## src/rtl/univ_shift_reg.sv

```systemverilog
// Universal shift register: hold/load/shift/rotate/clear, plus a one-shot
// LSB-first serializer with busy/done status.
module univ_shift_reg #(
  parameter int WIDTH = 4
) (
  input  logic             clk,
  input  logic             rst,
  input  logic             en,
  input  logic [2:0]       mode,
  input  logic [WIDTH-1:0] pin,
  input  logic             sin_l,
  input  logic             sin_r,
  output logic [WIDTH-1:0] pout,
  output logic             sout_l,
  output logic             sout_r,
  output logic             busy,
  output logic             done
);

  localparam int CW = $clog2(WIDTH);

  localparam logic [0:0] IDLE  = 1'b0;
  localparam logic [0:0] SHIFT = 1'b1;

  localparam logic [2:0] M_HOLD  = 3'b000;
  localparam logic [2:0] M_LOAD  = 3'b001;
  localparam logic [2:0] M_SHL   = 3'b010;
  localparam logic [2:0] M_SHR   = 3'b011;
  localparam logic [2:0] M_ROL   = 3'b100;
  localparam logic [2:0] M_ROR   = 3'b101;
  localparam logic [2:0] M_SER   = 3'b110;
  localparam logic [2:0] M_CLR   = 3'b111;

  logic [0:0]       state_q, state_d;
  logic [WIDTH-1:0] pout_q, pout_d;
  logic [CW-1:0]    count_q, count_d;
  logic             busy_q, busy_d;
  logic             done_q, done_d;

  always_comb begin
    state_d = state_q;
    pout_d  = pout_q;
    count_d = count_q;
    busy_d  = busy_q;
    done_d  = 1'b0;

    case (state_q)
      IDLE: begin
        if (en) begin
          case (mode)
            M_HOLD: pout_d = pout_q;
            M_LOAD: pout_d = pin;
            M_SHL:  pout_d = {pout_q[WIDTH-2:0], sin_r};
            M_SHR:  pout_d = {sin_l, pout_q[WIDTH-1:1]};
            M_ROL:  pout_d = {pout_q[WIDTH-2:0], pout_q[WIDTH-1]};
            M_ROR:  pout_d = {pout_q[0], pout_q[WIDTH-1:1]};
            M_SER: begin
              pout_d  = pin;
              count_d = '0;
              busy_d  = 1'b1;
              state_d = SHIFT;
            end
            M_CLR:  pout_d = '0;
            default: pout_d = pout_q;
          endcase
        end
      end
      default: begin
        // SHIFT: mode and pin are ignored; en=0 stalls the serializer.
        if (en) begin
          pout_d = {sin_l, pout_q[WIDTH-1:1]};
          if (count_q == CW'(WIDTH - 1)) begin
            busy_d  = 1'b0;
            done_d  = 1'b1;
            state_d = IDLE;
          end else begin
            count_d = count_q + CW'(1);
          end
        end
      end
    endcase
  end

  always_ff @(posedge clk or negedge rst) begin
    if (!rst) begin
      state_q <= IDLE;
      pout_q  <= '0;
      count_q <= '0;
      busy_q  <= 1'b0;
      done_q  <= 1'b0;
    end else begin
      state_q <= state_d;
      pout_q  <= pout_d;
      count_q <= count_d;
      busy_q  <= busy_d;
      done_q  <= done_d;
    end
  end

  assign pout   = pout_q;
  assign sout_l = pout_q[WIDTH-1];
  assign sout_r = pout_q[0];
  assign busy   = busy_q;
  assign done   = done_q;

endmodule
```

## config.mk

```make
export PLATFORM = asap7
export DESIGN_NAME = univ_shift_reg
export DESIGN_NICKNAME = d
export VERILOG_FILES = /design/src/rtl/univ_shift_reg.sv
export SDC_FILE = /design/constraint.sdc
export NUM_CORES = 1
export LEC_CHECK = 0
export BUFFER_PORTS_ARGS = -buffer_cell BUFx2_ASAP7_75t_R
export CAP_MARGIN = 20
export CORE_MARGIN = 1.5
export CORE_UTILIZATION = 30
export CORNER = BC
export DETAILED_ROUTE_END_ITERATION = 10
export PLACE_DENSITY = 0.49
export SLEW_MARGIN = 20
export SYNTH_ARGS = -nofsm -noshare
export SYNTH_HDL_FRONTEND = slang
export SYNTH_SLANG_ARGS = --single-unit
```

## constraint.sdc

```tcl
# times in ps, capacitances in fF
create_clock -name clk -period 330 [get_ports clk]
set_clock_uncertainty 10 [all_clocks]
set_input_delay 66 -clock clk [delete_from_list [all_inputs] [get_ports clk]]
set_output_delay 66 -clock clk [all_outputs]
set_load 1 [all_outputs]
```

==> results of run 1 <==
-- cell type report --
class | instances | area, um^2 | area share
Clock buffer | 4 | 0.292 | 0.0244
Tie cell | 9 | 0.394 | 0.0329
Timing Repair Buffer | 19 | 1.39 | 0.116
Sequential cell | 9 | 3.41 | 0.285
Multi-Input combinational cell | 45 | 4.71 | 0.393
Inverter | 13 | 0.612 | 0.0512
Tap cell | 40 | 1.17 | 0.0974
-- registers in the layout (all words and copies together) (netlist names) --
name     flops
done         1
count_q      2
busy         1
state_q      1
pout         4
-- metrics by stage --
| step | area, um^2 | utilization | hold slack [ps] | total power [mW] | cells |
|---|---|---|---|---|---|
| after floorplan | 9.51 | - | 31.8 | 0.165 | 80 |
| final | 12.0 | 0.402 | 24.4 | 0.219 | 139 |
| after CTS | 12.0 | 0.402 | 24.4 | 0.221 | 139 |
| after global routing | 12.0 | 0.402 | 24.3 | 0.228 | 139 |
| after global placement | 11.7 | 0.393 | 33.9 | 0.191 | 135 |
| after detailed placement | 11.7 | 0.393 | 34.1 | 0.191 | 135 |
-- synthesized netlist by cell type --
cell type	number	area share
NOR2x1	1	0.0096
INVx4	1	0.0096
AOI21x1	1	0.013
BUFx2	2	0.016
BUFx3	1	0.0096
DFFASRHQNx1	9	0.37
AND4x1	1	0.011
OR4x1	1	0.011
BUFx6f	1	0.016
OAI22x1	3	0.048
AND2x4	1	0.016
OR3x1	1	0.0096
AO22x1	2	0.029
OR3x2	1	0.011
TIEHIx1	1	0.0048
AND2x2	4	0.038
AND3x1	6	0.057
OA211x2	6	0.076
NAND2x1	4	0.038
XOR2x2	1	0.018
AO32x1	1	0.013
INVx1	12	0.057
AOI211x1	1	0.019
OR2x2	3	0.029
AO21x1	6	0.057
OA21x2	1	0.011
-- cells in the final DEF, fill, tap and decap left out --
master	netlist	layout
XOR2x2	1	1
OA21x2	1	1
INVx1	12	12
NAND2x1	4	4
BUFx2	2	23
AOI211x1	1	1
DFFASRHQNx1	9	9
OA211x2	6	6
AND4x1	1	1
AO32x1	1	1
AO22x1	2	2
AND2x2	4	4
NOR2x1	1	1
OR3x1	1	1
AND3x1	6	6
OAI22x1	3	3
AOI21x1	1	1
INVx4	1	1
AND2x4	1	1
TIEHIx1	1	9
OR3x2	1	1
OR2x2	3	3
AO21x1	6	6
OR4x1	1	1
-- path summary, 6_finish.rpt --
path                            slack [ps]       start  cells past startpoint    endpoint
worst max-delay path                   141     state_q                      5     pout[3]
worst min-delay path                    24         rst                      1  count_q[0]
worst max register to register         141     state_q                      5     pout[3]
worst min register to register          35  count_q[1]                      1  count_q[1]
max in group asynchronous              274         rst                      1     pout[0]
min in group clk                        35  count_q[1]                      1  count_q[1]
-- power by group through the flow --
stage | Clock, mW | Combinational (mW) | Sequential, mW
finish | 0.0297 | 0.0964 | 0.0925
global route | 0.0316 | 0.102 | 0.0942
CTS | 0.0305 | 0.0980 | 0.0927
detailed placement | 0 | 0.0984 | 0.0929
global placement | 0 | 0.0979 | 0.0935
floorplan | 0 | 0.0759 | 0.0893
-- metal layers --
layer	routed length (um)	share of wire	track usage
M7	0	0	0
M4	20	0.11	0.0163
M6	0	0	0
M2	69	0.39	0.0682
M3	74	0.42	0.0540
M5	11	0.063	0.0231
-- cells by family after synthesis --
logic type	share of synthesized area
AND/OR/NAND/NOR	0.231
AO/OA/AOI/OAI	0.266
buffers and inverters	0.108
flip-flops	0.373
XOR/XNOR	0.0175
other	0.00478
==> flow_summary.yaml, run 1 <==
floorplanning:
  fp.dieH_um: 8.52
  die_area_um2: 72.7
  ios: 20
  rows: 20
  initial_core_util: 0.308
  design.core.area_um2: 29.7
  dieWidth_um: 8.52
clock_network:
  clk_path_buf_depth: 2
  cts_setup_buffers: 0
  cts_tree: "done"
  cts-hold-fix-buffers: 0
  cts_sinks: 9
  cts_root_buf: "BUFx2"
  cts_resized: 0
  htree_levels: 1
  clock_latency_ps: 28
  cts_buffers: 3
  clk_pin_slew_worst_paths_ps: 13
setup_path:
  cp_data_arrival_time_ps: 203
  crit_buf_inv: 1
  crit_path_top_delay_cell: "DFFASRHQNx1"
  worstSetupPathType: "register to register"
  path_cells: "INVx4, OR4x1, AND2x4, OA211x2, OR3x2"
  end_kind: "register"
  startpoint_type: "register"
  cpPeakStageDelay_ps: 63
  path_max_fanout: 9
  critPathRequiredTime_ps: 344
  crit_family: "simple AND/OR/NAND/NOR gates"
synth:
  synth_area_per_cell_um2: 0.127
  seq_area_frac_synth: 0.373
  netlist_area_um2: 9.16
  netlist_instances: 72
  ys_warn_count: 1
  yosys.cell_types.count: 26
  ys_ff_latch: 9
place:
  port_buffers: 19
  globalplace.congestion: 0.476
  dp_slack_ps: 126
  dp_hpwl_um: 154
detailed_routing:
  drt_iter0_drc: 19
  num_vias: 683
  wl_um: 176
  vias_per_cell: 4.91
  dr.pass1.iters: 2
  avgRoutedWirePerCell_um: 1.27
  final_antenna_net_count: 0
  drc: 0
sta:
  setup_tns_ps: 0
  finalSetupViolCount: 0
  finalHoldViolCount: 0
  rsz0062_at_grt: "no"
  tightest_slew_ps: 57.4
  period_needed_ps: 189
  fmax_mhz: 5280
  maxSlewHeadroom: 0.821
  worst_slack_ps: 141
  drv_slew: 0
  period_share: 0.574
grt:
  grt_max_degree: 11
  grt_pass1_wl_um: 292
  track_usage: 0.0324
  grt-ovfl-total: 0
  grt_pass1_vias: 641
flow_run:
  maxCapViolCount: 0
cells_and_area:
  insertedDiodeCount: 0
  drive_above_1_share: 0.414
  final_nets: 112
  fillers: 184
  syn2layout_area_growth_pct: 30.7
power:
  power_density_mw_per_mm2: 18300
  ir_drop_uv: 6180
  power.share.clock: 0.136
  p_leak_nw: 5.67
  seqPwrFrac: 0.423
  switching_share: 0.365
  switchingPower_mw: 0.0797
  intPower_mw: 0.139
  pwr-share-comb: 0.441
run_status:
  status: "finished, final reports clean"
min_path:
  hp-class: "input pin to async pin"
(Power assumes the default switching activity.)
==> run 2: changes to the inputs <==
--- a/config.mk
+++ b/config.mk
@@ -5,13 +5,14 @@
 export SDC_FILE = /design/constraint.sdc
 export NUM_CORES = 1
 export LEC_CHECK = 0
+export ABC_AREA = 1
 export BUFFER_PORTS_ARGS = -buffer_cell BUFx2_ASAP7_75t_R
 export CAP_MARGIN = 20
 export CORE_MARGIN = 1.5
 export CORE_UTILIZATION = 30
 export CORNER = BC
 export DETAILED_ROUTE_END_ITERATION = 10
-export PLACE_DENSITY = 0.49
+export PLACE_DENSITY = 0.48
 export SLEW_MARGIN = 20
 export SYNTH_ARGS = -nofsm -noshare
 export SYNTH_HDL_FRONTEND = slang
==> constraint.sdc (replaced) <==
# times in ps, capacitances in fF
create_clock -name clk -period 190 [get_ports clk]
set_clock_uncertainty 10 [all_clocks]
set_input_delay 38 -clock clk [delete_from_list [all_inputs] [get_ports clk]]
set_output_delay 38 -clock clk [all_outputs]
set_load 1 [all_outputs]
==> run 2 against run 1 <==
  * Utilization is 2.0 points lower
  * Sequential power up 55%
  * Worst setup slack got worse by 130 ps
  * Clock power grew 84%
  * Critical path type unchanged
==> flow_summary.yaml, run 2 <==
floorplanning:
  ios: 20
  die_area_um2: 86.1
  fp.dieH_um: 9.28
  initial_core_util: 0.318
  dieWidth_um: 9.28
  design.core.area_um2: 37.2
  rows: 22
setup_path:
  crit_buf_inv: 1
  worstSetupPathType: "register to register"
  cp_data_arrival_time_ps: 183
  end_kind: "register"
  crit_path_top_delay_cell: "DFFASRHQNx1"
  critPathRequiredTime_ps: 195
  crit_family: "flip-flops"
  path_max_fanout: 8
  startpoint_type: "register"
  cpPeakStageDelay_ps: 59
  path_cells: "INVx8, NOR2x2, AO21x1, AND2x4, AOI21x1"
cells_and_area:
  stdcell_count: 163
  fin_area_um2: 14.2
  mostFrequentLayoutCells: "BUFx2 (24), INVx1 (17), AOI21x1 (14)"
  drive_above_1_share: 0.328
  final_nets: 132
  syn2layout_area_growth_pct: 20.2
  layout_commonest_cell: "BUFx2"
  largest_reg_flops: 4
  insertedDiodeCount: 0
power:
  p_total_mw: 0.432
  p_leak_nw: 6.71
  ir_drop_uv: 4610
  power_density_mw_per_mm2: 30400
detailed_routing:
  avgRoutedWirePerCell_um: 1.25
  drc: 0
  num_vias: 796
  vias_per_cell: 4.88
  final_antenna_net_count: 0
  drt_iter0_drc: 15
  dr.pass1.iters: 2
  wl_um: 204
synth:
  netlist_instances: 93
  synth_most_common_cell: "INVx1"
  synthFlopType: "DFFASRHQNx1"
  synth.area.top_cells: "DFFASRHQNx1 (29%), AOI21x1 (14%), NAND2x1 (6.7%), INVx1 (6.3%), OAI21x1 (5.9%)"
  synth.top_cell.area_share: 0.289
  synth_area_per_cell_um2: 0.127
  synth_common_cells: "INVx1 (17), AOI21x1 (14), DFFASRHQNx1 (9), NAND2x1 (9)"
  synthArstFlopShare: 1.00
  seq_area_frac_synth: 0.289
  ys_ff_latch: 9
  synth_top_cell_by_area: "DFFASRHQNx1"
  yosys.cell_types.count: 25
  netlist_area_um2: 11.8
  ys_warn_count: 1
min_path:
  hp-class: "input pin to async pin"
sta:
  period_share: 0.936
  hold_ws_ps: 7.73
  finalHoldViolCount: 0
  maxSlewHeadroom: 0.789
  finalSetupViolCount: 0
  setup_tns_ps: 0
  fmax_mhz: 5630
  tightest_slew_ps: 67.6
  period_needed_ps: 178
  drv_slew: 0
  rsz0062_at_grt: "no"
clock_network:
  cts_root_buf: "BUFx2"
  cts_buffers: 3
  clock_latency_ps: 29
  cts_sinks: 9
  clk_pin_slew_worst_paths_ps: 14
  htree_levels: 1
  cts_tree: "done"
  clk_path_buf_depth: 2
grt:
  track_usage: 0.0316
  grt-ovfl-total: 0
  grt_pass1_wl_um: 352
  grt_max_degree: 10
  grt_pass1_vias: 769
place:
  dpl-instance-area_um2: 13.9
  place_inst: 158
  globalplace.congestion: 0.467
  port_buffers: 19
  dp_hpwl_um: 181
flow_run:
  maxCapViolCount: 0
run_status:
  status: "finished, final reports clean"
[run 2: changes by cell type after synthesis, moves of 2 or more]
cell     delta
AOI21x1    +13
OA211x2     -6
OAI21x1     +6
AND3x1      -5
INVx1       +5
NAND2x1     +5
NOR2x1      +5
AND2x4      +3
NOR2x2      +3
OAI22x1     -3
OR2x2       -3
AND2x2      -2
AO22x1      -2
NAND3x1     +2
[run 2: logic make-up after synthesis]
kind of cell	count (synthesis)	synth area share
other	1	0.00370
flip-flops	9	0.289
buffers and inverters	27	0.178
AND/OR/NAND/NOR	29	0.280
AO/OA/AOI/OAI	27	0.250
[run 2: worst paths after layout]
kind	start	slack, ps	endpoint	cells after the start
worst min register to register	busy	38	busy	2
max in group asynchronous	rst	151	pout[1]	2
worst max register to register	state_q	12	pout[0]	5
min in group clk	sin_l	13	pout[3]	3
worst max-delay path	state_q	12	pout[0]	5
worst min-delay path	rst	8	count_q[1]	2
[run 2: metal layers]
| layer | wire, um | part of all wire | global-route usage | up-vias |
|---|---|---|---|---|
| M7 | 0 | 0 | 0 | - |
| M6 | 0 | 0 | 0 | 0 |
| M5 | 16 | 0.078 | 0.0185 | 0 |
| M4 | 16 | 0.078 | 0.00985 | 17 |
| M3 | 90 | 0.44 | 0.0559 | 41 |
| M2 | 81 | 0.40 | 0.0714 | 413 |
| M1 | - | - | - | 325 |
[run 2: area by class of cell]
class                      count  area [um^2]
fill                         216         23.0
multi-input combinational     56         6.27
sequential                     9         3.41
timing repair buffer          21         1.55
tap                           44         1.28
inverter                      20         1.02
tie                            9        0.394
clock buffer                   4        0.292
[run 2: repair_timing]
| action | CTS | global route |
|---|---|---|
| setup buffers | 0 | 0 |
| gates resized for setup | 0 | 0 |
| hold buffers | 1 | 0 |
| hold endpoints to repair | 9 | 0 |
[run 2: per-stage QoR]
stage          setup slack (ps)  utilization
2_1_floorplan              32.2            -
3_3_place_gp               17.8        0.372
3_5_place_dp               15.8        0.372
4_1_cts                    12.7        0.382
5_1_grt                    7.85        0.382
6_report                   12.2        0.382
[run 2: report_power, final]
part           internal, mW  switching (mW)  total [mW]  leakage [nW]
clock                0.0279          0.0268      0.0547         0.174
sequential            0.109          0.0342       0.143          1.05
combinational         0.104           0.130       0.234          5.49
total                 0.241           0.191       0.432          6.71
==> run 3: changes to the inputs <==
--- a/config.mk
+++ b/config.mk
@@ -8,11 +8,13 @@
 export ABC_AREA = 1
 export BUFFER_PORTS_ARGS = -buffer_cell BUFx2_ASAP7_75t_R
 export CAP_MARGIN = 20
+export CELL_PAD_IN_SITES_DETAIL_PLACEMENT = 1
+export CELL_PAD_IN_SITES_GLOBAL_PLACEMENT = 1
 export CORE_MARGIN = 1.5
 export CORE_UTILIZATION = 30
 export CORNER = BC
 export DETAILED_ROUTE_END_ITERATION = 10
-export PLACE_DENSITY = 0.48
+export PLACE_DENSITY = 0.58
 export SLEW_MARGIN = 20
 export SYNTH_ARGS = -nofsm -noshare
 export SYNTH_HDL_FRONTEND = slang
==> run 3 against run 2 <==
  * Largest cell class unchanged
  * Critical endpoint unchanged
  * Highest routed layer unchanged
  * Sequential share of layout area stayed put
  * Critical path type unchanged
  * Critical path depth stayed put
  * Worst hold slack better by 0.88 ps
==> flow_summary.yaml, run 3 (synthesized netlist as in run 2, its figures left out) <==
place:
  globalplace.congestion: 0.457
  dp_hpwl_um: 190
  port_buffers: 19
setup_path:
  crit_cells: 5
  critPathRequiredTime_ps: 195
  cpPeakStageDelay_ps: 59
  worstSetupPathType: "register to register"
  crit_path_end: "pout[0]"
  crit_family: "flip-flops"
  cp_data_arrival_time_ps: 181
  path_max_fanout: 8
  crit_path_top_delay_cell: "DFFASRHQNx1"
  crit_path_start: "state_q"
  r2r_slack_ps: 13
  r2r_end: "pout[0]"
  rr_startpoint: "state_q"
  path_cells: "INVx8, NOR2x2, AO21x1, AND2x4, AOI21x1"
  end_kind: "register"
  crit_buf_inv: 1
  rr_worst_depth: 5
  startpoint_type: "register"
flow_run:
  maxCapViolCount: 0
min_path:
  hp-class: "input pin to async pin"
floorplanning:
  design.core.area_um2: 37.2
  die_area_um2: 86.1
  fp.dieH_um: 9.28
  rows: 22
  ios: 20
  dieWidth_um: 9.28
  initial_core_util: 0.318
cells_and_area:
  syn2layout_area_growth_pct: 20.2
  final_util: 0.382
  largest_reg_flops: 4
  mostFrequentLayoutCells: "BUFx2 (24), INVx1 (17), AOI21x1 (14)"
  layout_commonest_cell: "BUFx2"
  insertedDiodeCount: 0
  final_nets: 132
  drive_above_1_share: 0.328
  fillers: 243
sta:
  drv_slew: 0
  finalSetupViolCount: 0
  setup_tns_ps: 0
  finalHoldViolCount: 0
  fmax_mhz: 5670
  tightest_slew_ps: 66.1
  period_needed_ps: 177
  rsz0062_at_grt: "no"
  hold_ws_ps: 8.61
  period_share: 0.929
  maxSlewHeadroom: 0.793
clock_network:
  htree_levels: 1
  cts_tree: "done"
  clk_pin_slew_worst_paths_ps: 14
  cts_sinks: 9
  cts_buffers: 3
  cts_root_buf: "BUFx2"
  clock_latency_ps: 29
  cts_resized: 0
  cts_setup_buffers: 0
  cts-hold-fix-buffers: 1
  clk_path_buf_depth: 2
grt:
  grt-ovfl-total: 0
  grt_max_degree: 10
  track_usage: 0.0336
  grt_pass1_wl_um: 380
  grt_pass1_vias: 815
power:
  ir_drop_uv: 4900
  p_leak_nw: 6.71
  power_density_mw_per_mm2: 30400
detailed_routing:
  num_vias: 806
  wl_um: 215
  avgRoutedWirePerCell_um: 1.32
  final_antenna_net_count: 0
  drt_iter0_drc: 6
  dr.pass1.iters: 2
  drc: 0
  vias_per_cell: 4.94
run_status:
  status: "finished, final reports clean"
==> run 3: cell counts in the layout (fill, tap and decap cells not counted) <==
Identical to the previous run, type by type.
==> run 3: metrics by stage <==
step | std cells | cell area [um^2] | setup slack [ps] | power (mW)
after floorplan | 101 | 12.2 | 32.2 | 0.356
after global placement | 158 | 13.9 | 17.9 | 0.381
after detailed placement | 158 | 13.9 | 15.6 | 0.382
after CTS | 163 | 14.2 | 13.5 | 0.438
after global routing | 163 | 14.2 | 7.56 | 0.453
final | 163 | 14.2 | 13.5 | 0.432
==> run 3: how the worst min path moves through the flow <==
stage | from | to | slack [ps] | depth (start not counted)
after floorplan | rst | busy | 11 | 0
after global placement | rst | busy | 33 | 1
after global routing | rst | done | 9 | 2
after CTS | rst | done | 9 | 2
final | rst | done | 9 | 2
after detailed placement | rst | busy | 33 | 1
==> run 3: per-layer routing <==
metal,routed length [um],track usage,vias up
M4,14,0.0122,11
M7,0,0,-
M1,-,-,325
M5,15,0.0170,0
M6,0,0,0
M2,88,0.0720,441
M3,97,0.0630,29
==> run 3: area by class of cell <==
type / count / area, um^2 / area share
Multi-Input combinational cell: 56 / 6.27 / 0.441
Tie cell: 9 / 0.394 / 0.0277
Inverter: 20 / 1.02 / 0.0718
Timing Repair Buffer: 21 / 1.55 / 0.109
Sequential cell: 9 / 3.41 / 0.240
Clock buffer: 4 / 0.292 / 0.0205
Tap cell: 44 / 1.28 / 0.0903
==> run 3: report_power, final <==
part | internal, mW | total, mW | switching (mW) | leakage (nW)
combinational | 0.104 | 0.235 | 0.131 | 5.49
clock | 0.0279 | 0.0538 | 0.0260 | 0.174
sequential | 0.109 | 0.143 | 0.0339 | 1.05
